## config.mk

```make
export PLATFORM = asap7
export DESIGN_NAME = vector_mem_unit
export DESIGN_NICKNAME = d
export VERILOG_FILES = /design/src/rtl/mem_pkg.sv /design/src/rtl/vlane_gather.sv /design/src/rtl/vector_mem_unit.sv
export SDC_FILE = /design/constraint.sdc
export NUM_CORES = 1
export LEC_CHECK = 0
export BUFFER_PORTS_ARGS = -buffer_cell BUFx2_ASAP7_75t_R
export CORE_ASPECT_RATIO = 1.5
export CORE_MARGIN = 1.2
export CORE_UTILIZATION = 57
export CORNER = TC
export CTS_BUF_LIST = BUFx8_ASAP7_75t_R
export CTS_CLUSTER_DIAMETER = 5
export DETAILED_ROUTE_END_ITERATION = 8
export GPL_ROUTABILITY_DRIVEN = 0
export PLACE_DENSITY = 0.87
export SLEW_MARGIN = 10
export SYNTH_ARGS = -nofsm -noshare
export SYNTH_HDL_FRONTEND = slang
export SYNTH_SLANG_ARGS = --single-unit
```

## constraint.sdc

```tcl
# times in ps, capacitances in fF
create_clock -name clk -period 614 [get_ports clk]
set_clock_uncertainty 5 [all_clocks]
set_input_delay 184.2 -clock clk [delete_from_list [all_inputs] [get_ports clk]]
set_output_delay 184.2 -clock clk [all_outputs]
set_load 1 [all_outputs]
```

## src/rtl/mem_pkg.sv

```systemverilog
// rtl/mem_pkg.sv - shared types, sizes and lane helper for the vector memory unit
package mem_pkg;

    typedef enum logic [1:0] {
        IDLE   = 2'd0,
        ACCESS = 2'd1,
        DONE   = 2'd2
    } mem_state_t;

    localparam int LANES  = 8;
    localparam int WORD_W = 32;
    localparam int VEC_W  = LANES * WORD_W;

    // Word i of a vector; lane 0 sits in the least significant bits.
    function automatic logic [WORD_W-1:0] lane_sel(
        input logic [VEC_W-1:0]         vec,
        input logic [$clog2(LANES)-1:0] i
    );
        return vec[i*WORD_W +: WORD_W];
    endfunction

endpackage

```

## src/rtl/vlane_gather.sv

```systemverilog
// rtl/vlane_gather.sv - vector register with bulk load and per-lane word write
//
// Ports:
//   clk, rst_n  clock, asynchronous active-low reset (clears the register)
//   load_all    overwrite the whole vector with load_data
//   load_data   full-width vector value
//   lane_we     write lane_data into lane lane_idx (load_all has priority)
//   lane_idx    lane selector
//   lane_data   one word
//   q           current register contents
module vlane_gather
    import mem_pkg::*;
(
    input  logic                     clk,
    input  logic                     rst_n,
    input  logic                     load_all,
    input  logic [VEC_W-1:0]         load_data,
    input  logic                     lane_we,
    input  logic [$clog2(LANES)-1:0] lane_idx,
    input  logic [WORD_W-1:0]        lane_data,
    output logic [VEC_W-1:0]         q
);

    always_ff @(posedge clk or negedge rst_n) begin
        if (!rst_n) begin
            q <= '0;
        end else if (load_all) begin
            q <= load_data;
        end else if (lane_we) begin
            q[lane_idx*WORD_W +: WORD_W] <= lane_data;
        end
    end

endmodule

```

## src/rtl/vector_mem_unit.sv

```systemverilog
// rtl/vector_mem_unit.sv - memory-stage unit serializing vector/scalar loads and stores into word accesses
//
// Ports:
//   clk, rst_n            clock, asynchronous active-low reset
//   start                 request pulse, taken only while idle
//   is_store, is_vector   access kind, sampled with start
//   addr                  base byte address (low two bits ignored)
//   store_vec, store_word store data for vector / scalar stores
//   busy, done            stall while not idle; one-cycle completion pulse
//   load_vec, load_word   gathered load result (load_word = lane 0)
//   mem_req .. mem_rdata  single-word memory port with mem_ready handshake
module vector_mem_unit #(
    parameter int LANES  = 8,
    parameter int WORD_W = 32,
    parameter int ADDR_W = 32
) (
    input  logic                    clk,
    input  logic                    rst_n,
    input  logic                    start,
    input  logic                    is_store,
    input  logic                    is_vector,
    input  logic [ADDR_W-1:0]       addr,
    input  logic [LANES*WORD_W-1:0] store_vec,
    input  logic [WORD_W-1:0]       store_word,
    output logic                    busy,
    output logic                    done,
    output logic [LANES*WORD_W-1:0] load_vec,
    output logic [WORD_W-1:0]       load_word,
    output logic                    mem_req,
    output logic                    mem_we,
    output logic [ADDR_W-1:0]       mem_addr,
    output logic [WORD_W-1:0]       mem_wdata,
    input  logic                    mem_ready,
    input  logic [WORD_W-1:0]       mem_rdata
);

    import mem_pkg::*;

    localparam int IW = $clog2(LANES);

    mem_state_t              state, state_nx;
    logic [IW-1:0]           idx;
    logic                    st_r, vec_r;
    logic [ADDR_W-1:0]       base_r;
    logic                    accept, beat, last;
    logic [LANES*WORD_W-1:0] st_init, st_q, ld_q;

    assign accept  = (state == IDLE) && start;
    assign beat    = (state == ACCESS) && mem_ready;
    assign last    = vec_r ? (idx == IW'(LANES - 1)) : (idx == '0);
    // Scalar store data rides in lane 0 so the same lane path serves both kinds.
    assign st_init = is_vector ? store_vec : {{((LANES-1)*WORD_W){1'b0}}, store_word};

    always_ff @(posedge clk or negedge rst_n) begin
        if (!rst_n) begin
            state <= IDLE;
        end else begin
            state <= state_nx;
        end
    end

    always_comb begin
        state_nx = state;
        case (state)
            IDLE:    if (start) state_nx = ACCESS;
            ACCESS:  if (beat && last) state_nx = DONE;
            DONE:    state_nx = IDLE;
            default: state_nx = IDLE;
        endcase
    end

    always_ff @(posedge clk or negedge rst_n) begin
        if (!rst_n) begin
            idx    <= '0;
            st_r   <= 1'b0;
            vec_r  <= 1'b0;
            base_r <= '0;
        end else if (accept) begin
            idx    <= '0;
            st_r   <= is_store;
            vec_r  <= is_vector;
            base_r <= addr & ~ADDR_W'(3);
        end else if (beat) begin
            idx    <= idx + 1'b1;
        end
    end

    vlane_gather u_store_data (
        .clk       (clk),
        .rst_n     (rst_n),
        .load_all  (accept && is_store),
        .load_data (st_init),
        .lane_we   (1'b0),
        .lane_idx  (idx),
        .lane_data ('0),
        .q         (st_q)
    );

    // Lanes are written only by accepted load beats, so stores leave results intact.
    vlane_gather u_load_data (
        .clk       (clk),
        .rst_n     (rst_n),
        .load_all  (1'b0),
        .load_data ('0),
        .lane_we   (beat && !st_r),
        .lane_idx  (idx),
        .lane_data (mem_rdata),
        .q         (ld_q)
    );

    // Everything below decodes registered state only; start never reaches an output.
    assign busy      = (state != IDLE);
    assign done      = (state == DONE);
    assign mem_req   = (state == ACCESS);
    assign mem_we    = mem_req && st_r;
    assign mem_addr  = base_r + ADDR_W'({idx, 2'b00});
    assign mem_wdata = lane_sel(st_q, idx);
    assign load_vec  = ld_q;
    assign load_word = ld_q[WORD_W-1:0];

endmodule

```

==> results of run 1 <==
==> area by class of cell <==
| cell class | instances | area share (%) |
|---|---|---|
| Timing Repair Buffer | 792 | 12.8 |
| Tie cell | 551 | 5.01 |
| Clock inverter | 31 | 0.415 |
| Multi-Input combinational cell | 1515 | 29.8 |
| Sequential cell | 549 | 43.2 |
| Inverter | 522 | 4.76 |
| Clock buffer | 71 | 2.58 |
| Tap cell | 236 | 1.43 |
==> flip-flops by register name, summed over array words and instances, names as in the netlist <==
register	count
u_load_data.q	256
u_store_data.q	256
base_r	30
idx	3
state	2
st_r	1
vec_r	1
==> what timing repair did <==
item,4_1_cts,5_1_grt
hold buffers,0,0
resized for setup,14,19
cloned,1,2
setup endpoints to repair,41,36
setup buffers,23,7
pin swaps,7,15
==> cell families (layout without fill, tap and decap cells) <==
kind of cell	count (synthesis)	in the layout	share of synthesized area (%)
buf+inv	755	1416	10.3
compound gates	777	777	19.5
fa+ha+maj	2	2	0.0856
flops	549	549	53.1
xor+xnor	24	24	0.983
simple gates	712	712	16.0
other cells	2	551	0.0223
==> cell usage after synthesis <==
cell type,instances
OR4x1,9
OA21x2,38
AND4x1,2
AO22x1,6
TIEHIx1,1
OA22x2,52
OR3x1,26
AND2x2,99
FAx1,1
NOR2x1,229
TIELOx1,1
XOR2x2,18
OA211x2,91
OR5x1,1
BUFx6f,2
NAND2x1,77
AOI21x1,35
DFFASRHQNx1,549
BUFx3,14
AOI211x1,1
OAI21x1,7
BUFx2,217
NOR3x1,1
MAJx2,1
AO222x2,6
AO21x1,540
AND3x1,260
INVx1,522
XNOR2x2,6
OR2x2,5
AND5x1,3
OA222x2,1
==> report_power, final <==
part           total [mW]  switching [mW]  internal [mW]
clock               0.777           0.374          0.404
combinational        2.37            1.12           1.25
sequential           1.97           0.301           1.67
total                5.11            1.79           3.32
==> worst min-delay path by stage <==
stage	from	end	slack, ps	cells past startpoint
finish	u_store_data.q[18]$_DFFE_PN0P_	u_store_data.q[18]$_DFFE_PN0P_	52	1
global route	u_store_data.q[20]$_DFFE_PN0P_	u_store_data.q[20]$_DFFE_PN0P_	54	1
CTS	u_store_data.q[19]$_DFFE_PN0P_	u_store_data.q[19]$_DFFE_PN0P_	52	1
detailed placement	u_store_data.q[19]$_DFFE_PN0P_	u_store_data.q[19]$_DFFE_PN0P_	53	1
global placement	u_store_data.q[9]$_DFFE_PN0P_	u_store_data.q[9]$_DFFE_PN0P_	52	1
floorplan	u_store_data.q[10]$_DFFE_PN0P_	u_store_data.q[10]$_DFFE_PN0P_	51	1
==> worst max-delay path, cell delays in order (launching register included) <==
cell         delay, ps
DFFASRHQNx1         70
BUFx3               27
OA211x2             36
OR3x2               42
OR4x2               61
OR4x1               45
XOR2x2              34
BUFx3               17
==> layer usage <==
| layer | up-vias | wire length (um) | track usage, % |
|---|---|---|---|
| M6 | 0 | 0 | 0 |
| M4 | 406 | 2140 | 7.64 |
| M1 | 10800 | - | - |
| M5 | 2 | 503 | 4.32 |
| M7 | - | 0 | 0 |
| M2 | 16000 | 2780 | 31.4 |
| M3 | 2865 | 5200 | 30.8 |
==> impl_metrics.tcl, run 1 <==
set metrics [dict create \
    pre_cts_ws_ps 64.8 \
    yosysTopAreaCellShare_pct 53.1 \
    clock_sinks 549 \
    critPathKind "flop to output pin" \
    initial_utilization_pct 57.6 \
    ys.warnings.count 1 \
    required_ps 425 \
    syn_avg_cell_area_um2 0.139 \
    ff2ff_path_depth 9 \
    dp.cells 4132 \
    p_leak_nw 330 \
    ant_nets 0 \
    end_kind "output pin" \
    rrSetupSlack_ps 130 \
    grt_overflow 0 \
    ff_latch_area_um2 208 \
    worstReg2RegEnd "u_load_data.q[206]$_DFFE_PN0P_" \
    rows 118 \
    fin_crit_ps 618 \
    syn_inst 2821 \
    ir_drop_mv 6.25 \
    portBuffers 709 \
    vias 30100 \
    synthesis.area_um2 392 \
    hold_class "flop to flop" \
    nets 4351 \
    routed_via_density 7.06 \
    die_h_um 34.5 \
    clockBufferDepth 3 \
    layout_common_cells "701 x BUFx2, 549 x DFFASRHQNx1, 549 x TIEHIx1, 543 x INVx1, 540 x AO21x1" \
    worstSetupEndpoint "mem_addr[29]" \
    layout_commonest_cell "BUFx2" \
    fin_cells 4267 \
    routed_wl_mm 10.6 \
    h-tree-depth 2 \
    track_usage_pct 15.0 \
    finalPower_mw 5.11 \
    worstSetupStartpoint "idx[1]$_DFFE_PN0P_" \
    synth_area_leader_cell "DFFASRHQNx1" \
    cts_tree "done" \
    diodes 0 \
    ys_seq_area_share_pct 53.1 \
    critPathArrivalTime_ps 429 \
    critical_path.max_fanout 8 \
    path_clk_slew_ps 15 \
    coreArea_um2 680 \
    ys_seq_elements 549 \
    fin_ws_ps -3.86 \
    drv_slew 0 \
    worst_setup_path_start_kind "flop" \
    clk_latency_ps 92 \
    drive_gt1_share_pct 29.6 \
    violations "setup timing" \
    wl_per_cell_um 2.49 \
    numCtsBuffers 61 \
    maxCapViolations 0 \
    synth.distinct_cells 32 \
    dpl_cell_area_um2 463 \
    max-slew-margin-rel_pct 17.3 \
    fin_area_um2 481 \
    die_x_um 23.8 \
    fin_tns_setup_ps -3.86 \
    fin_util_pct 70.8 \
    dpl.hpwl_mm 7.76 \
    die_area_um2 821 \
    rsz0062_at_grt "true" \
    first_global_vias 27300 \
    grt_max_degree 112 \
    multiInputGateArea_um2 143 \
    status "finished, violations left" \
    reg2reg_from "idx[2]$_DFFE_PN0P_" \
    tightest_slew_ps 265 \
    area_delta_synth_final_pct 23.0 \
    powerDensity_nw_per_um2 10600 \
    io_pins 714 \
    finalSetupViolCount 1 \
    hold_viol 0 \
    grt_pass1_wl_mm 15.6 \
    drc 0 \
    fmax_mhz 1620 \
    first_pass_iters 4 \
    post-route-period-util_pct 101 \
    clock_tree.root_cell "BUFx8" \
    holdWs_ps 52.1 \
    nFillCells 3244 \
    synth_area_leaders "DFFASRHQNx1 53%, AO21x1 12%, INVx1 5.8%" \
    drtIter0Drc 928 \
]
Power figures use the tool's default switching activity.
==> run 2, diff against run 1 <==
ABC_AREA = 1   (was default)
PLACE_DENSITY = 0.9   (was 0.87)
==> impl_metrics.tcl, run 2 <==
set metrics [dict create \
    grt_overflow 0 \
    fin_ws_ps 14.6 \
    dpl.hpwl_mm 8.24 \
    worstReg2RegEnd "u_load_data.q[162]$_DFFE_PN0P_" \
    rrSetupSlack_ps 149 \
    numCtsBuffers 60 \
    ant_nets 0 \
    io_pins 714 \
    first_pass_iters 4 \
    ys.flop_type "DFFASRHQNx1" \
    fin_util_pct 70.3 \
    rows 118 \
    initial_utilization_pct 57.5 \
    grt_pass1_wl_mm 16.1 \
    maxCapViolations 0 \
    holdWs_ps 51.0 \
    max-slew-margin-rel_pct 8.75 \
    fin_crit_ps 599 \
    portBuffers 709 \
    h-tree-depth 2 \
    hold_buffers 0 \
    status "completed" \
    hold_viol 0 \
    path_clk_slew_ps 16 \
    critPathArrivalTime_ps 410 \
    syn_avg_cell_area_um2 0.143 \
    diodes 0 \
    critPathKind "flop to output pin" \
    wl_per_cell_um 2.64 \
    worstHoldPathCells 1 \
    powerDensity_nw_per_um2 9720 \
    nets 4241 \
    tightest_slew_ps 292 \
    synth_area_leaders "DFFASRHQNx1 53%, INVx1 6.9%, AO32x1 6.7%" \
    synth_area_leader_cell "DFFASRHQNx1" \
    reg2reg_from "idx[1]$_DFFE_PN0P_" \
    die_x_um 23.8 \
    drv_slew 0 \
    finalSetupViolCount 0 \
    pre_cts_ws_ps 53.8 \
    clock_sinks 549 \
    required_ps 425 \
    coreArea_um2 680 \
    whs_endpoint "u_load_data.q[32]$_DFFE_PN0P_" \
    syn_inst 2731 \
    end_kind "output pin" \
    grt_max_degree 142 \
    critical_path.max_fanout 15 \
    cts_tree "done" \
    synthArstFlopShare_pct 100 \
    routed_via_density 7.32 \
    vias 30500 \
    yosysMostFrequentCell "INVx1" \
    drive_gt1_share_pct 24.1 \
    routed_wl_mm 11.0 \
    ir_drop_mv 6.62 \
    area_delta_synth_final_pct 22.4 \
    post-route-period-util_pct 97.6 \
    clk_latency_ps 92 \
    drtIter0Drc 1006 \
    ff2ff_path_depth 8 \
    ys.warnings.count 1 \
    layout_commonest_cell "BUFx2" \
    p_leak_nw 306 \
    first_global_vias 27400 \
    clockBufferDepth 3 \
    yosysTopAreaCellShare_pct 53.3 \
    worst_setup_path_start_kind "flop" \
    clock_tree.root_cell "BUFx8" \
    hold_class "flop to flop" \
    drc 0 \
    ys_top_cells_by_count "612 x INVx1, 549 x DFFASRHQNx1, 224 x AO32x1" \
    layout_common_cells "707 x BUFx2, 633 x INVx1, 549 x DFFASRHQNx1, 549 x TIEHIx1, 224 x AO32x1" \
    die_h_um 34.5 \
    reg_top3 "u_load_data.q x256, u_store_data.q x256, base_r x30" \
    synth.distinct_cells 32 \
    fmax_mhz 1670 \
    holdCritStartpoint "u_load_data.q[32]$_DFFE_PN0P_" \
    die_area_um2 819 \
    ys_seq_area_share_pct 53.3 \
    synthesis.area_um2 391 \
    ys_seq_elements 549 \
    track_usage_pct 15.7 \
]
run 2: cell count changes after synthesis, moves of 67 or more:
cell / delta
NAND2x1: +67
INVx1: +90
AO22x1: +122
OA211x2: -91
AO32x1: +224
OR3x1: +75
AND3x1: -246
AO21x1: -324
OAI21x1: +123
run 2: report_power, final:
part / internal (mW) / leakage (nW) / switching (mW) / total (mW)
Sequential: 1.56 / 87.2 / 0.192 / 1.76
Combinational: 0.959 / 200 / 1.14 / 2.10
Clock: 0.405 / 18.7 / 0.379 / 0.784
run 2: per-stage QoR:
step	power [mW]	area, um2	TNS [ps]	cells
CTS	4.64	477	0	4159
floorplan	3.22	415	0	3280
finish	4.64	478	0	4161
detailed placement	3.86	462	0	4049
global route	4.80	478	-2.64	4161
global placement	3.82	462	0	4049
run 2: worst max-delay path by stage:
stage / from / endpoint / slack (ps) / cells past startpoint
2_1_floorplan: idx[0]$_DFFE_PN0P_ / mem_wdata[0] / 156 / 8
3_5_place_dp: idx[1]$_DFFE_PN0P_ / mem_wdata[11] / 54 / 7
6_report: idx[1]$_DFFE_PN0P_ / mem_wdata[11] / 15 / 7
3_3_place_gp: idx[1]$_DFFE_PN0P_ / mem_wdata[11] / 64 / 7
4_1_cts: idx[0]$_DFFE_PN0P_ / mem_wdata[29] / 12 / 8
5_1_grt: idx[0]$_DFFE_PN0P_ / mem_wdata[18] / -2 / 8
run 2: layout make-up:
type	instances	area, um2
clock buffers	71	12.4
clock inverters	34	2.62
fillers	2982	202
inverters	617	27.2
multi-input cells	1330	137
flip-flops and latches	549	208
well taps	236	6.88
tie cells	551	24.1
repair buffers	773	59.2
run 2: per-layer routing:
layer	global-route usage (%)	vias up	wire length (um)	share of wire, %
M7	0	-	0	0
M6	0	0	7	0.064
M5	4.53	10	522	4.8
M4	6.75	405	2170	20
M3	33.0	3271	5500	50
M2	32.9	16100	2770	25
M1	-	10600	-	-
run 2: worst max-delay path, cell delays in order, from the launching register on:
cell and delay, ps:
DFFASRHQNx1 79, INVx2 39, NOR2x2 39, BUFx3 44, AO22x1 32, OR3x1 34, AND2x2 24, BUFx2 20
run 2: cell families (layout without fill, tap and decap cells):
family | after synthesis | count (layout) | share of synthesized area [%]
and+or+nand+nor | 582 | 583 | 13.6
buffers and inverters | 851 | 1495 | 11.6
xor gates and xnor gates | 19 | 19 | 0.780
adders and majority gates | 1 | 1 | 0.0523
other | 2 | 551 | 0.0224
AOI/OAI and AO/OA | 727 | 727 | 20.7
DFF | 549 | 549 | 53.3
run 2: timing repair:
item | CTS | global route
pin swaps | 1 | 1
setup buffers | 4 | 1
endpoints found under the hold margin | 0 | 0
cloned | 1 | 0
setup endpoints to repair | 32 | 10
gates resized for setup | 2 | 9
==> run 3, diff against run 2 <==
CORE_UTILIZATION = 40   (was 57)
PLACE_DENSITY = 0.69   (was 0.9)
==> impl_metrics.tcl, run 3 (synthesis results as in run 2) <==
set metrics [dict create \
    clk_latency_ps 92 \
    rows 141 \
    clock_tree.root_cell "BUFx8" \
    powerDensity_nw_per_um2 9830 \
    drtIter0Drc 860 \
    hold_class "flop to flop" \
    end_kind "output pin" \
    reg2reg_from "idx[2]$_DFFE_PN0P_" \
    critPathArrivalTime_ps 404 \
    fin_tns_setup_ps 0 \
    io_pins 714 \
    clock_sinks 549 \
    critPathKind "flop to output pin" \
    reg_top3 "u_load_data.q x256, u_store_data.q x256, base_r x30" \
    first_global_vias 26600 \
    cp_top_family "buffers and inverters" \
    wl_m2_mm 3.61 \
    multiInputGateArea_um2 138 \
    grt_max_degree 100 \
    maxCapViolations 0 \
    critical_path.max_fanout 32 \
    ff2ff_path_depth 9 \
    crit_path_max_incr_delay_ps 61 \
    diodes 0 \
    worstReg2RegEnd "u_load_data.q[244]$_DFFE_PN0P_" \
    initial_utilization_pct 40.3 \
    cts_tree "done" \
    cp_num_buf_inv 3 \
    grt_overflow 0 \
    h-tree-depth 3 \
    drive_gt1_share_pct 25.0 \
    ant_nets 0 \
    finalSetupViolCount 0 \
    nets 4267 \
    numCtsBuffers 74 \
    coreArea_um2 968 \
    rrSetupSlack_ps 122 \
    routed_wl_mm 11.5 \
    nFillCells 4958 \
    worstPathCellList "BUFx3 > BUFx4 > OAI22x1 > NAND2x1 > AOI21x1 > NAND2x1 > XOR2x2 > BUFx2" \
    fin_area_um2 486 \
    top_layer_used "M5" \
    required_ps 425 \
    first_pass_iters 4 \
    status "completed" \
    holdCritStartpoint "u_load_data.q[42]$_DFFE_PN0P_" \
    layout_common_cells "707 x BUFx2, 627 x INVx1, 549 x DFFASRHQNx1, 549 x TIEHIx1, 224 x AO32x1" \
    max-slew-margin-rel_pct 19.5 \
    drv_slew 0 \
    path_clk_slew_ps 15 \
    fin_crit_ps 593 \
    clockBufferDepth 3 \
    ff_latch_area_um2 208 \
    area_delta_synth_final_pct 24.5 \
    holdWs_ps 50.8 \
    worst_setup_path_start_kind "flop" \
    routed_via_density 6.98 \
    dpl.hpwl_mm 8.65 \
    fmax_mhz 1690 \
    hold_viol 0 \
    post-route-period-util_pct 96.6 \
    die_area_um2 1140 \
    ir_drop_mv 3.69 \
    dr_wl_m4_mm 2.02 \
    portBuffers 709 \
    tightest_slew_ps 258 \
    p_leak_nw 313 \
    vias 30100 \
    die_x_um 27.9 \
    slowest_stage "DFFASRHQNx1" \
    wl_m3_mm 5.48 \
    track_usage_pct 11.8 \
    worstHoldPathCells 1 \
    wl_per_cell_um 2.67 \
    fin_util_pct 50.2 \
    dpl_cell_area_um2 466 \
    whs_endpoint "u_load_data.q[42]$_DFFE_PN0P_" \
    die_h_um 40.7 \
    layout_commonest_cell "BUFx2" \
    grt_pass1_wl_mm 16.6 \
    drc 0 \
    crit_path_frequent_cell "NAND2x1" \
]
run 3: changes by cell type in the layout (fill, tap and decap cells not counted), sizes merged:
cell / previous run / this run
BUF: 844 / 866
CKINVDC: 3 / 4
INV: 648 / 661
run 3: stage by stage:
stage          power, mW  instances  setup slack, ps
6_report            4.78       4314             20.9
4_1_cts             4.78       4307            0.312
3_5_place_dp        3.88       4174             62.3
3_3_place_gp        3.86       4174             65.8
5_1_grt             4.97       4314          -0.0363
2_1_floorplan       3.22       3280              156
run 3: worst max path at each step:
| stage | from | endpoint | slack [ps] | depth (start not counted) |
|---|---|---|---|---|
| 2_1_floorplan | idx[0]$_DFFE_PN0P_ | mem_wdata[0] | 156 | 8 |
| 3_3_place_gp | idx[0]$_DFFE_PN0P_ | mem_wdata[29] | 66 | 7 |
| 3_5_place_dp | idx[0]$_DFFE_PN0P_ | mem_wdata[29] | 62 | 7 |
| 4_1_cts | idx[1]$_DFFE_PN0P_ | mem_wdata[28] | 0.3 | 8 |
| 5_1_grt | idx[1]$_DFFE_PN0P_ | mem_wdata[29] | -0.04 | 8 |
| 6_report | idx[0]$_DFFE_PN0P_ | mem_addr[17] | 21 | 8 |
run 3: per-layer routing:
layer	GRT usage, %	up-vias
M7	0	-
M6	0	0
M5	3.29	0
M4	5.64	327
M3	23.4	2556
M2	26.0	16500
M1	-	10700
run 3: worst reg2reg max path, delay by kind of cell, from the launching register on:
| kind | cells | stage delay, ps |
|---|---|---|
| buffers and inverters | 5 | 211 |
| and+or+nand+nor | 3 | 142 |
| AOI/OAI and AO/OA | 1 | 22 |
| DFF | 1 | 92 |
run 3: cell type report:
type	count	area share, %
Clock inverter	48	0.873
Inverter	617	5.60
Tie cell	551	4.96
Multi-Input combinational cell	1330	28.3
Clock buffer	81	2.92
Timing Repair Buffer	785	12.4
Tap cell	353	2.12
Sequential cell	549	42.8
run 3: timing repair:
item	CTS	global route
hold endpoints to repair	0	0
setup buffers	4	5
pin swaps	1	3
resized for setup	4	12
hold buffers	0	0
cloned	0	2
endpoints found under the setup margin	37	32
run 3: report_power, final:
| group | internal, mW | total [mW] | switching, mW |
|---|---|---|---|
| registers | 1.57 | 1.75 | 0.186 |
| logic | 0.974 | 2.13 | 1.16 |
| clock network | 0.474 | 0.897 | 0.423 |
